===== src/rtl/des_stream_ctrl.sv =====
// -----------------------------------------------------------------------------
// des_stream_ctrl
// Upstream feeder/collector for an iterative 16-round DES codec.
//  - Packs pairs of 32-bit input words into 64-bit blocks.
//    The first word becomes bits [63:32] and the second word becomes bits [31:0].
//  - Buffers the packed blocks in a small FIFO.
//  - Launches one codec operation at a time with a single-cycle start pulse.
//  - Keeps the codec key stable while the codec is computing.
//  - Returns the codec result on a 64-bit valid/ready output.
//
// Handshake rule for both streams:
//  - A transfer happens on a rising clock edge where valid && ready.
//  - The producer holds valid and data steady until that edge.
//  - ready may depend on internal state but never on the valid input.
//
// Ports
//  clk, rst       clock, synchronous active-high reset
//  s_valid/s_ready/s_data          32-bit input word stream
//  key_we/key_i                    key write strobe and value
//  m_valid/m_ready/m_data          64-bit result stream
//  des_valid_o/des_data_o/des_key_o  start pulse, block and key to the codec
//  des_valid_i/des_data_i          result strobe and block from the codec
//  blk_cnt                         completed-block counter (wraps)
//  err                             sticky codec timeout flag
//  dbg_state_o                     current FSM state (0 idle, 1 launch, 2 wait, 3 out)
// -----------------------------------------------------------------------------
module des_stream_ctrl #(
   parameter int FIFO_DEPTH = 4,
   parameter int TIMEOUT    = 32
) (
   input  logic        clk,
   input  logic        rst,
   input  logic        s_valid,
   output logic        s_ready,
   input  logic [31:0] s_data,
   input  logic        key_we,
   input  logic [63:0] key_i,
   output logic        m_valid,
   input  logic        m_ready,
   output logic [63:0] m_data,
   output logic        des_valid_o,
   output logic [63:0] des_data_o,
   output logic [63:0] des_key_o,
   input  logic        des_valid_i,
   input  logic [63:0] des_data_i,
   output logic [15:0] blk_cnt,
   output logic        err,
   output logic [1:0]  dbg_state_o
);

   localparam int AW = $clog2(FIFO_DEPTH);
   localparam int TW = $clog2(TIMEOUT + 1);

   typedef enum logic [1:0] {
      ST_IDLE   = 2'd0,
      ST_LAUNCH = 2'd1,
      ST_WAIT   = 2'd2,
      ST_OUT    = 2'd3
   } state_t;

   state_t      state_q, state_d;
   logic [TW-1:0] tmo_q, tmo_d;
   logic [63:0] key_q, key_d;
   logic [63:0] pend_val_q, pend_val_d;
   logic        pend_q, pend_d;
   logic        m_valid_q, m_valid_d;
   logic [63:0] m_data_q, m_data_d;
   logic [15:0] blk_q, blk_d;
   logic        err_q, err_d;
   logic [63:0] des_data_q, des_data_d;

   // Word packer
   logic        half_q;
   logic [31:0] hold_q;

   // Block FIFO.
   // The pointers carry one extra wrap bit so that full and empty can be told apart.
   logic [63:0]   fifo_mem_q [FIFO_DEPTH];
   logic [AW:0]   wr_ptr_q, rd_ptr_q;
   logic          fifo_empty, fifo_full;
   logic [63:0]   fifo_head;
   logic          word_acc, push, pop;

   assign fifo_empty = (wr_ptr_q == rd_ptr_q);
   assign fifo_full  = (wr_ptr_q[AW] != rd_ptr_q[AW]) &&
                       (wr_ptr_q[AW-1:0] == rd_ptr_q[AW-1:0]);
   assign fifo_head  = fifo_mem_q[rd_ptr_q[AW-1:0]];

   // Every word stalls while the FIFO is full, including the first half of a block.
   assign s_ready  = !rst && !fifo_full;
   assign word_acc = s_valid && s_ready;
   assign push     = word_acc && half_q;
   // LAUNCH is only entered from IDLE with a non-empty FIFO, so this pop is always legal.
   assign pop      = (state_q == ST_LAUNCH);

   always_comb begin
      state_d    = state_q;
      tmo_d      = tmo_q;
      key_d      = key_q;
      pend_d     = pend_q;
      pend_val_d = pend_val_q;
      m_valid_d  = m_valid_q;
      m_data_d   = m_data_q;
      blk_d      = blk_q;
      err_d      = err_q;
      des_data_d = des_data_q;

      // A key written while an operation is in flight is parked.
      // It is applied on the next visit to IDLE, and the latest write wins.
      if (key_we && (state_q != ST_IDLE)) begin
         pend_d     = 1'b1;
         pend_val_d = key_i;
      end

      case (state_q)
         ST_IDLE: begin
            // A key update costs one idle cycle.
            // This keeps des_key_o from changing on the edge that launches an operation.
            if (key_we) begin
               key_d  = key_i;
               pend_d = 1'b0;
            end else if (pend_q) begin
               key_d  = pend_val_q;
               pend_d = 1'b0;
            end else if (!fifo_empty) begin
               des_data_d = fifo_head;
               state_d    = ST_LAUNCH;
            end
         end
         ST_LAUNCH: begin
            tmo_d   = '0;
            state_d = ST_WAIT;
         end
         ST_WAIT: begin
            if (des_valid_i) begin
               m_data_d  = des_data_i;
               m_valid_d = 1'b1;
               blk_d     = blk_q + 16'd1;
               state_d   = ST_OUT;
            end else if (tmo_q == TW'(TIMEOUT - 1)) begin
               // The popped block is dropped; the flag stays set until reset.
               err_d   = 1'b1;
               state_d = ST_IDLE;
            end else begin
               tmo_d = tmo_q + 1'b1;
            end
         end
         ST_OUT: begin
            if (m_ready) begin
               m_valid_d = 1'b0;
               state_d   = ST_IDLE;
            end
         end
         default: state_d = ST_IDLE;
      endcase
   end

   always_ff @(posedge clk) begin
      if (rst) begin
         state_q    <= ST_IDLE;
         tmo_q      <= '0;
         key_q      <= '0;
         pend_q     <= 1'b0;
         pend_val_q <= '0;
         m_valid_q  <= 1'b0;
         m_data_q   <= '0;
         blk_q      <= '0;
         err_q      <= 1'b0;
         des_data_q <= '0;
         half_q     <= 1'b0;
         hold_q     <= '0;
         wr_ptr_q   <= '0;
         rd_ptr_q   <= '0;
      end else begin
         state_q    <= state_d;
         tmo_q      <= tmo_d;
         key_q      <= key_d;
         pend_q     <= pend_d;
         pend_val_q <= pend_val_d;
         m_valid_q  <= m_valid_d;
         m_data_q   <= m_data_d;
         blk_q      <= blk_d;
         err_q      <= err_d;
         des_data_q <= des_data_d;
         if (word_acc) begin
            half_q <= !half_q;
            if (!half_q) hold_q <= s_data;
         end
         if (push) wr_ptr_q <= wr_ptr_q + 1'b1;
         if (pop)  rd_ptr_q <= rd_ptr_q + 1'b1;
      end
   end

   // Storage only; empty/full are defined by the pointers, so no reset is needed here.
   always_ff @(posedge clk) begin
      if (push) fifo_mem_q[wr_ptr_q[AW-1:0]] <= {hold_q, s_data};
   end

   assign des_valid_o = (state_q == ST_LAUNCH);
   assign des_data_o  = des_data_q;
   assign des_key_o   = key_q;
   assign m_valid     = m_valid_q;
   assign m_data      = m_data_q;
   assign blk_cnt     = blk_q;
   assign err         = err_q;
   assign dbg_state_o = state_q;

endmodule


===== config.mk =====
export PLATFORM = asap7
export DESIGN_NAME = des_stream_ctrl
export DESIGN_NICKNAME = d
export VERILOG_FILES = /design/src/rtl/des_stream_ctrl.sv
export SDC_FILE = /design/constraint.sdc
export NUM_CORES = 1
export LEC_CHECK = 0
export ABC_AREA = 0
export BUFFER_PORTS_ARGS = -buffer_cell BUFx2_ASAP7_75t_R
export CORE_MARGIN = 0.5
export CORE_UTILIZATION = 60
export CORNER = WC
export CTS_BUF_LIST = BUFx2_ASAP7_75t_R
export DETAILED_ROUTE_END_ITERATION = 8
export PLACE_DENSITY = 0.84
export SKIP_CTS_REPAIR_TIMING = 1
export SLEW_MARGIN = 20
export SYNTH_ARGS = -nofsm -noshare
export SYNTH_HDL_FRONTEND = slang
export SYNTH_SLANG_ARGS = --single-unit

===== constraint.sdc =====
# times in ps, capacitances in fF
create_clock -name clk -period 540 [get_ports clk]
set_input_delay 27 -clock clk [delete_from_list [all_inputs] [get_ports clk]]
set_output_delay 27 -clock clk [all_outputs]
set_load 2 [all_outputs]

After elaboration in Yosys (flattened, before gate mapping):

Memory sizes are Yosys's and may differ from the RTL's. A register that Yosys moved wholly into a read port is not among the register bits.
Index checks and enable logic that the tools add are counted.

* muxes and demuxes: 21
* add/sub/neg operators: 4
* bitwise logic cells: 5
* reductions and logical operators: 21
* equal/unequal tests: 15

Operator list (number)
* 2-to-1 mux 64 bit: 2
* adder 16 x 1 -> 16 bit, second input constant: 1
* != test 2 bit, second input constant: 7
* 2-to-1 mux 2 bit: 6
* 2-to-1 mux 6 bit: 2
* one-hot mux 6 bit (2 select lines): 1
* AND reduction 3 bit: 3
* 2-to-1 mux 1 bit: 8
* one-hot mux 2 bit (4 select lines): 1
* nonzero test 2 bit: 4
* adder 3 x 1 -> 3 bit, second input constant: 2
* adder 6 x 1 -> 6 bit, second input constant: 1
* equality test 6 x 5 -> 1 bit, second input constant: 1
* AND reduction 2 bit: 3
* logical AND 1 bit: 5
* inverter 1 bit: 5
* AND reduction 5 bit: 1
* equality test 2 bit, second input constant: 2
* AND reduction 4 bit: 1
* equality test 3 bit: 1
* zero test 1 bit: 3
* != test 3 bit, second input constant: 1
* equality test 2 x 1 -> 1 bit, second input constant: 1
* equality test 2 bit: 1
* other kinds (3): 3

* bits in writable memories: 256
* input bits: 166
* output and inout port bits: 214
* word-level logic and storage cells: 80
* memories: 1
* flip-flop bits (word level): 258

Memories
* fifo_mem_q: words 4, bits a word 64, rd ports 1, clocked after Yosys merged registers in 1, wr ports 1, RTL line 78 `logic [63:0] fifo_mem_q [FIFO_DEPTH];`

Longest topological paths before layout:

Gate-level depths: netlist of run 1.

* depth in word-level cells: 8
* depth in mapped cells: 9
* mapped depth without buffers: 5

Worst setup path after synthesis of run 1:

Ideal clock, no wire load.

* path type: register to register
* from: register wr_ptr_q[0]
* to: register hold_q[23]
* path buffers: 3
* path slack: 72.0 ps
* stages on the path, launching flop included: 9
* library setup time: 27.3 ps
* arrival: 440.7 ps
* period minus slack after synthesis: 468.0 ps
* required time: 512.7 ps
* cells stage by stage: DFFHQNx1 XNOR2x2 AND3x2 OR4x1 BUFx6f BUFx6f NAND2x1 OA211x2 BUFx3

* cells in the longest elaborated chain, start to end: 6

Ends and longest elaborated chain
* from (decl): RTL line 79 `logic [AW:0] wr_ptr_q, rd_ptr_q;`
* from (signal assigned): RTL line 189 `if (push) wr_ptr_q <= wr_ptr_q + 1'b1;`
* equality test 2 bit: RTL line 86 `(wr_ptr_q[AW-1:0] == rd_ptr_q[AW-1:0]);`
* logical AND 1 bit: RTL line 85 `assign fifo_full = (wr_ptr_q[AW] != rd_ptr_q[AW]) &&`
* zero test 1 bit: RTL line 90 `assign s_ready = !rst && !fifo_full;`
* logical AND 1 bit: RTL line 90
* logical AND 1 bit: RTL line 91 `assign word_acc = s_valid && s_ready;`
* AND reduction 2 bit (no source line)
* to (signal assigned): RTL line 187 `if (!half_q) hold_q <= s_data;`
* to (decl): RTL line 74 `logic [31:0] hold_q;`

Every way passes these cells.
A chain may end at the register's enable or synchronous reset.

Final worst setup path of run 1:

* from: register rd_ptr_q[1]
* to: register des_data_q[10], in the netlist des_data_o[10], read port of fifo_mem_q

* cells in the longest elaborated chain, start to end: 3

Ends and longest elaborated chain
* from (decl): RTL line 79
* from (signal assigned): RTL line 190 `if (pop) rd_ptr_q <= rd_ptr_q + 1'b1;`
* equality test 3 bit: RTL line 84 `assign fifo_empty = (wr_ptr_q == rd_ptr_q);`
* inverter 1 bit (no source line)
* AND reduction 4 bit (no source line)
* to (decl): RTL line 70 `logic [63:0] des_data_q, des_data_d;`

Several ways; a longest one is shown, not always the timed one.

==> results.cfg, run 1 <==
[cells_and_area]
final_layout_size_suffix_gt1_frac = 0.4890
finish.utilization = 0.7177
n_antenna_cell = 0
area_delta_synth_final_pct = 18.17
finish.net_count = 3920
final_common_cell = BUFx2
layoutNonFillerInstCount = 3992
layout_common_cells = 1200 x BUFx2, 576 x DFFHQNx1, 456 x NAND2x1

[power]
p_seq_frac = 0.549
p_clk_frac = 0.249
switchingPower_mw = 0.6292
p_per_area_nw_per_um2 = 5098
swShare = 0.2763
vdd_drop_max_mv = 1.790
p_leak_nw = 5917
p_int_mw = 1.642
pwr-share-comb = 0.202

[setup_path]
endpoint_kind = register
worst-path-buf-inv = 4
critPathTopFamily = buffers and inverters
crit_required_ps = 707
startpoint_type = register
path_max_fanout = 45
crit_arrival_ps = 697
cp_cell_sequence = BUFx3, BUFx6f, BUFx16f, BUFx24, OA211x2, AO21x1, OA211x2
cpPeakStageDelay_ps = 119
slowest_stage = DFFHQNx3
crit_path_frequent_cell = OA211x2
worstSetupPathType = reg2reg

[logic_synthesis]
async_flop_share = 0
ys_top_cells_by_area = DFFHQNx1 45%, OA211x2 11%, NAND2x1 11%
yosysTopAreaCell = DFFHQNx1
seq_area_frac_synth = 0.4459
synth_ff_type = DFFHQNx1
syn_area_um2 = 378.0
synth_fp_nets = 3123
ys.warnings.count = 1
synth-seq-cells = 578
avgSynthCellArea_um2 = 0.1278
netlist_instances = 2957
ys_types = 31
netlist.area_leader.share = 0.4459

[die]
core-area_um2 = 622.4
initial_core_util = 0.6074
die_y_um = 26.10
io_pins = 380
rows = 92
die_w_um = 26.10
die_area_um2 = 681.2

[timing]
relSlewSlack = 0.2440
min_period_over_period = 0.9811
tightestPinTransition_ps = 241.9
fin_worst_skew_ps = 26.52
hold-worst-slack_ps = -79.54
period_needed_ps = 529.8
setup_violations = 0
hold_viol = 141
clock.fmax_mhz = 1887
rsz0062_at_grt = no
slew_viol_final = 0

[placement]
portBuffers = 379
detailed_place_hpwl_um = 4891
gp_congestion = 0.5565
dpl.cell_count = 3163

[cts]
ctsRootBufferMaster = BUFx2
clk_pin_slew_worst_paths_ps = 41
cts_tree = done
cts_max_level = 3
cts.sinks = 578
worstSkewPairLatency_ps = 189
cts_buffers = 100
clock_path_buffers = 3

[routing]
firstDrtPassIters = 4
drt_iter0_markers = 671
vias_per_cell = 7.254
ant_nets = 0
wl_per_cell_um = 2.228
vias = 28960
drc = 0
drt-total-wl_um = 8893

[global_routing]
grt_pass1_vias = 23550
grt_max_degree = 97
grt_overflow_total = 0
gr-usage-all-layers = 0.1270
grt_pass1_wl_um = 11500

[status]
violations = negative hold slack
status = complete, but fails checks

[job]
drv_cap = 0

[worst_hold_path]
hp-class = in2reg
-- state kept, by name, indices dropped and copies added (netlist names), 6 cells and up --
register and flops:
fifo_mem_q 256, des_data_o 64, des_key_o 64, m_data 64, pend_val_q 64, hold_q 32, blk_cnt 16, tmo_q 6
-- Yosys cell counts, types with 48 or more instances --
library cell  number
INVx1            352
NOR2x1           113
NAND2x1          456
BUFx2            359
BUFx3             48
DFFHQNx1         578
AO21x1           222
OA21x2            72
AOI211x1          64
OA211x2          355
AND2x2           138
AOI21x1           66
-- power by group through the flow --
stage	Sequential, mW	Clock, mW	Combinational [mW]
floorplan	1.28	0	0.329
global placement	1.29	0	0.379
detailed placement	1.29	0	0.384
CTS	1.25	0.561	0.387
global route	1.26	0.604	0.480
finish	1.25	0.566	0.460
-- worst paths after layout --
kind         cells after the start  slack [ps]         startpoint           endpoint
min reg2reg                      1          81  fifo_mem_q[1][50]  fifo_mem_q[1][50]
max reg2reg                      7          10        rd_ptr_q[1]     des_data_o[10]
max                              7          10        rd_ptr_q[1]     des_data_o[10]
min                              4         -80        des_valid_i                err
-- area by class of cell --
cell class	instances	area, µm²
clock buffers	139	10.13
fillers	2580	175.7
clock inverters	17	1.400
inverters	353	15.51
multi-input cells	1605	161.5
repair buffers	1116	84.18
flip-flops and latches	578	168.6
well taps	184	5.365
-- through the flow --
stage	power [mW]	setup slack (ps)	cell area, µm²	setup TNS, ps
floorplan	1.609	71.98	378.0	0
global placement	1.667	76.31	385.4	0
detailed placement	1.674	69.40	385.4	0
CTS	2.198	-2.950	397.0	-2.950
global route	2.340	0.8532	446.7	0
finish	2.277	10.19	446.7	0
-- cells by family after synthesis --
family                 Yosys count  share of synthesized area
buffers and inverters          774                     0.1269
flip-flops                     578                     0.4459
AND/OR/NAND/NOR                811                     0.1910
AO/OA/AOI/OAI                  784                     0.2320
XOR/XNOR                        10                   0.004281
-- layer usage --
metal / vias up / GRT usage / routed length [µm]
M1: 11070 / - / -
M2: 15220 / 0.3014 / 2890
M3: 2290 / 0.2544 / 4535
M4: 378 / 0.03342 / 1099
M5: 0 / 0.03218 / 368
M6: 0 / 0 / 0
M7: - / 0 / 0
-- worst reg2reg max path, stage by stage, from the launching register on --
cell      delay (ps)
DFFHQNx3         119
BUFx3             51
BUFx6f            47
BUFx16f           47
BUFx24            70
OA211x2           88
AO21x1            37
OA211x2           50
Note: power is estimated with default switching activity, not from simulation.
==> run 2: changes to the inputs <==
--- a/config.mk
+++ b/config.mk
@@ -13,6 +13,7 @@
 export CTS_BUF_LIST = BUFx2_ASAP7_75t_R
 export DETAILED_ROUTE_END_ITERATION = 8
 export PLACE_DENSITY = 0.84
+export SETUP_SLACK_MARGIN = 15.0
 export SKIP_CTS_REPAIR_TIMING = 1
 export SLEW_MARGIN = 20
 export SYNTH_ARGS = -nofsm -noshare
==> constraint.sdc (replaced) <==
# times in ps, capacitances in fF
create_clock -name clk -period 540 [get_ports clk]
set_input_delay 81 -clock clk [delete_from_list [all_inputs] [get_ports clk]]
set_output_delay 81 -clock clk [all_outputs]
set_load 2 [all_outputs]
==> run 2 against run 1 <==
Effect of this change: clock skew shrank 5.6 ps; via count shrank 0.89%; sequential power is essentially flat; the flow finishes with violations (negative setup slack).
==> results.cfg, run 2 (same netlist as run 1, synthesis figures left out) <==
[power]
p_clk_frac = 0.251
switchingPower_mw = 0.6244
p_seq_frac = 0.550
p_leak_nw = 5976
swShare = 0.2745
pwr-share-comb = 0.199
p_int_mw = 1.644
p_per_area_nw_per_um2 = 5094
vdd_drop_max_mv = 1.782

[cts]
clock_path_buffers = 3
cts.sinks = 578
ctsRootBufferMaster = BUFx2
cts_max_level = 3
clk_pin_slew_worst_paths_ps = 43
worstSkewPairLatency_ps = 182
cts_tree = done
cts_buffers = 98

[timing]
fin_ws_ps = -1.706
rsz0062_at_grt = yes
min_period_over_period = 1.003
slew_viol_final = 0
hold_viol = 0
setup_violations = 1
period_needed_ps = 541.7
relSlewSlack = 0.2404
clock.fmax_mhz = 1846
fin_worst_skew_ps = 20.90
tightestPinTransition_ps = 243.1

[setup_path]
r2r_cells = 8
path_max_fanout = 3
crit_arrival_ps = 461
worst-r2r-setup-slack_ps = 17
reg2reg_from = rd_ptr_q[0]
crit_end = s_ready
crit_required_ps = 459
slowest_stage = DFFHQNx3
endpoint_kind = output port
cpPeakStageDelay_ps = 117
reg2reg_to = fifo_mem_q[1][2]
cp_cell_sequence = XNOR2x2, NAND3x1, AND2x2, BUFx6f
startpoint = rd_ptr_q[0]
worstSetupPathType = reg2out
startpoint_type = register

[routing]
vias = 28700
ant_nets = 0
drc = 0
wl_per_cell_um = 2.205
vias_per_cell = 7.184
drt_iter0_markers = 621
drt-total-wl_um = 8807
firstDrtPassIters = 4

[cells_and_area]
layout_common_cells = 1203 x BUFx2, 575 x DFFHQNx1, 455 x NAND2x1
area_delta_synth_final_pct = 18.14
final_common_cell = BUFx2
layoutNonFillerInstCount = 3995
n_antenna_cell = 0
register_area_um2 = 168.6
design_area_um2 = 446.6
finish.net_count = 3912
n_fill_cell = 2608
final_layout_size_suffix_gt1_frac = 0.4899
largest_reg_flops = 256
multiInputGateArea_um2 = 161.6

[global_routing]
grt_max_degree = 83
gr-usage-all-layers = 0.1256
grt_pass1_vias = 22970
grt_pass1_wl_um = 11340
grt_overflow_total = 0

[job]
drv_cap = 0

[die]
rows = 92
die_y_um = 26.10
initial_core_util = 0.6074
die_area_um2 = 681.2
io_pins = 380
core-area_um2 = 622.4
die_w_um = 26.10

[worst_hold_path]
hp-class = in2reg
whs_path_depth = 6

[placement]
detailed_place_hpwl_um = 4819
place_area_um2 = 384.9
gp_congestion = 0.5574
dpl.cell_count = 3157
portBuffers = 379

[status]
violations = negative setup slack
status = complete, but fails checks
[run 2: cell types whose count changed in the layout (fill, tap and decap cells not counted), sizes merged]
cell,change
CKINVDC,-1
BUF,-1
INV,+5
[run 2: worst min path at each step]
stage | start | end | slack (ps)
floorplan | fifo_mem_q[2][32] | fifo_mem_q[2][32] | 79
global placement | fifo_mem_q[2][63] | fifo_mem_q[2][63] | 80
detailed placement | fifo_mem_q[2][40] | fifo_mem_q[2][40] | 81
CTS | s_data[7] | fifo_mem_q[1][7] | -80
global route | des_data_i[60] | m_data[60] | -0.4
finish | key_i[14] | des_key_o[14] | 22
[run 2: through the flow]
step | worst slack, ps | TNS [ps] | hold slack, ps | total power [mW] | utilization
3_3_place_gp | 61.71 | 0 | 80.44 | 1.666 | 0.6184
5_1_grt | -34.90 | -34.90 | -0.3515 | 2.340 | 0.7176
3_5_place_dp | 49.77 | 0 | 81.32 | 1.673 | 0.6184
6_report | -1.706 | -1.706 | 21.97 | 2.275 | 0.7176
2_1_floorplan | 71.98 | 0 | 78.86 | 1.609 | -
4_1_cts | -61.82 | -64.00 | -80.03 | 2.201 | 0.6373
[run 2: layout make-up]
type | instances | area share
inverters | 353 | 0.03474
well taps | 184 | 0.01201
multi-input cells | 1605 | 0.3618
flip-flops and latches | 578 | 0.3776
clock inverters | 21 | 0.002873
clock buffers | 144 | 0.02351
repair buffers | 1110 | 0.1875
[run 2: layer usage]
layer | share of wire | global-route usage | wire length, µm | vias up
M1 | - | - | - | 11070
M2 | 0.33 | 0.2981 | 2938 | 15090
M3 | 0.50 | 0.2478 | 4430 | 2171
M4 | 0.13 | 0.03673 | 1117 | 374
M5 | 0.036 | 0.03283 | 321 | 0
M6 | 0 | 0 | 0 | 0
M7 | 0 | 0 | 0 | -
[run 2: critical path: cells and delay by family, from the launching register on]
kind / cells / cell delay (ps)
xor+xnor: 1 / 57
buf+inv: 1 / 28
flops: 1 / 117
simple gates: 2 / 75
[run 2: power groups by stage]
stage	clock network [mW]	logic (mW)	registers (mW)
after floorplan	0	0.329	1.28
after global placement	0	0.378	1.29
after detailed placement	0	0.383	1.29
after CTS	0.566	0.385	1.25
after global routing	0.611	0.474	1.26
final	0.572	0.453	1.25
==> run 3: changes to the inputs <==
--- a/config.mk
+++ b/config.mk
@@ -8,11 +8,10 @@
 export ABC_AREA = 0
 export BUFFER_PORTS_ARGS = -buffer_cell BUFx2_ASAP7_75t_R
 export CORE_MARGIN = 0.5
-export CORE_UTILIZATION = 60
+export CORE_UTILIZATION = 59
 export CORNER = WC
-export CTS_BUF_LIST = BUFx2_ASAP7_75t_R
 export DETAILED_ROUTE_END_ITERATION = 8
-export PLACE_DENSITY = 0.84
+export PLACE_DENSITY = 0.83
 export SETUP_SLACK_MARGIN = 15.0
 export SKIP_CTS_REPAIR_TIMING = 1
 export SLEW_MARGIN = 20
==> run 3 against run 2 <==
Effect of this change: the flow now finishes without violations; final area shrank 5.1%; sequential power is essentially flat; first-iteration DRC count grew 13%; combinational power shrank 7.5%; clock skew shrank 0.36 ps; non-clock buffer count shrank 376; register-to-register slack gained 4 ps; die area grew 1.6%; setup slack gained 22 ps; utilization shrank 5.0 points; wire length shrank 11%; clock power grew 27%; highest routed layer unchanged.
==> results.cfg, run 3 (same netlist as run 1, synthesis figures left out) <==
[routing]
drt_iter0_markers = 700
wl_per_cell_um = 2.199
ant_nets = 0
vias = 26150
vias_per_cell = 7.347
firstDrtPassIters = 6
drc = 0
drt-total-wl_um = 7825

[cells_and_area]
n_antenna_cell = 0
design_area_um2 = 423.7
area_delta_synth_final_pct = 12.08
layout_common_cells = 677 x BUFx2, 576 x DFFHQNx1, 456 x NAND2x1
final_layout_size_suffix_gt1_frac = 0.4152
final_common_cell = BUFx2
largest_reg_flops = 256
finish.net_count = 3469

[cts]
cts_max_level = 1
cts_buffers = 31
worstSkewPairLatency_ps = 154
clock_path_buffers = 3
clk_pin_slew_worst_paths_ps = 26
cts_tree = done
ctsRootBufferMaster = BUFx8
cts.sinks = 578

[timing]
tightestPinTransition_ps = 265.6
setup_violations = 0
fin_worst_skew_ps = 20.54
fin_tns_setup_ps = 0
fin_ws_ps = 20.64
rsz0062_at_grt = no
slew_viol_final = 0
min_period_over_period = 0.9618
clock.fmax_mhz = 1925
hold_viol = 0
period_needed_ps = 519.4
relSlewSlack = 0.1702

[power]
p_seq_frac = 0.522
p_leak_nw = 5627
swShare = 0.2497
p_per_area_nw_per_um2 = 5671
switchingPower_mw = 0.6000
pwr-share-comb = 0.174
p_int_mw = 1.797
power.total_mw = 2.403
p_clk_frac = 0.303
vdd_drop_max_mv = 2.810

[worst_hold_path]
hp-class = in2reg

[job]
drv_cap = 0

[placement]
gp_congestion = 0.5491
pre_cts_slack_ps = 59.40
detailed_place_hpwl_um = 4938
place_area_um2 = 387.3
portBuffers = 379

[setup_path]
crit_arrival_ps = 652
critPathTopFamily = buffers and inverters
path_max_fanout = 88
slowest_stage = BUFx6f
startpoint_type = register
endpoint_kind = register
cp_cell_sequence = BUFx5, BUFx6f, NAND2x1, OA211x2, AO21x1, OA211x2
cpPeakStageDelay_ps = 105
worst-path-buf-inv = 2
crit_required_ps = 672
worstSetupPathType = reg2reg
crit_path_frequent_cell = OA211x2

[die]
die_area_um2 = 692.3
initial_core_util = 0.5957
die_w_um = 26.31
rows = 93
die_y_um = 26.31
io_pins = 380
core-area_um2 = 634.6

[global_routing]
grt_overflow_total = 0
gr-usage-all-layers = 0.1231
grt_pass1_vias = 23050
grt_max_degree = 120
grt_pass1_wl_um = 11500

[status]
status = complete, no violations
-- run 3: final timing paths --
path	slack [ps]	depth (start not counted)	startpoint	to
setup / recovery	21	6	rd_ptr_q[1]	des_data_o[1]
hold reg to reg	80	1	fifo_mem_q[0][48]	fifo_mem_q[0][48]
hold / removal	8	3	key_i[39]	pend_val_q[39]
setup reg to reg	21	6	rd_ptr_q[1]	des_data_o[1]
-- run 3: metal layers --
| metal | vias up | global-route usage | wire length, µm |
|---|---|---|---|
| M2 | 13980 | 0.2981 | 2846 |
| M4 | 274 | 0.02867 | 913 |
| M3 | 1749 | 0.2479 | 3850 |
| M6 | 0 | 0 | 0 |
| M5 | 0 | 0.02577 | 215 |
| M1 | 10140 | - | - |
| M7 | - | 0 | 0 |
-- run 3: power by group through the flow --
stage	logic, mW	clock network (mW)	registers (mW)
3_5_place_dp	0.383	0	1.29
5_1_grt	0.440	0.760	1.26
4_1_cts	0.386	0.730	1.26
2_1_floorplan	0.329	0	1.28
6_report	0.419	0.729	1.26
3_3_place_gp	0.377	0	1.29
-- run 3: per-stage QoR --
step	utilization	hold WS [ps]	instances
2_1_floorplan	-	78.86	2957
3_3_place_gp	0.6103	80.50	3216
3_5_place_dp	0.6103	81.42	3216
4_1_cts	0.6315	-34.00	3272
5_1_grt	0.6677	-3.350	3559
6_report	0.6677	7.624	3559
-- run 3: tightest hold or removal path, delay by kind of cell --
kind / cells / cell delay (ps)
AO/OA/AOI/OAI: 1 / 48
buffers and inverters: 2 / 53
-- run 3: final cells by class --
cell class | instances | area (µm²)
Inverter | 353 | 15.51
Sequential cell | 578 | 168.6
Timing Repair Buffer | 734 | 57.68
Clock inverter | 11 | 1.312
Fill cell | 2814 | 210.9
Clock buffer | 45 | 12.13
Tap cell | 233 | 6.794
Multi-Input combinational cell | 1605 | 161.6
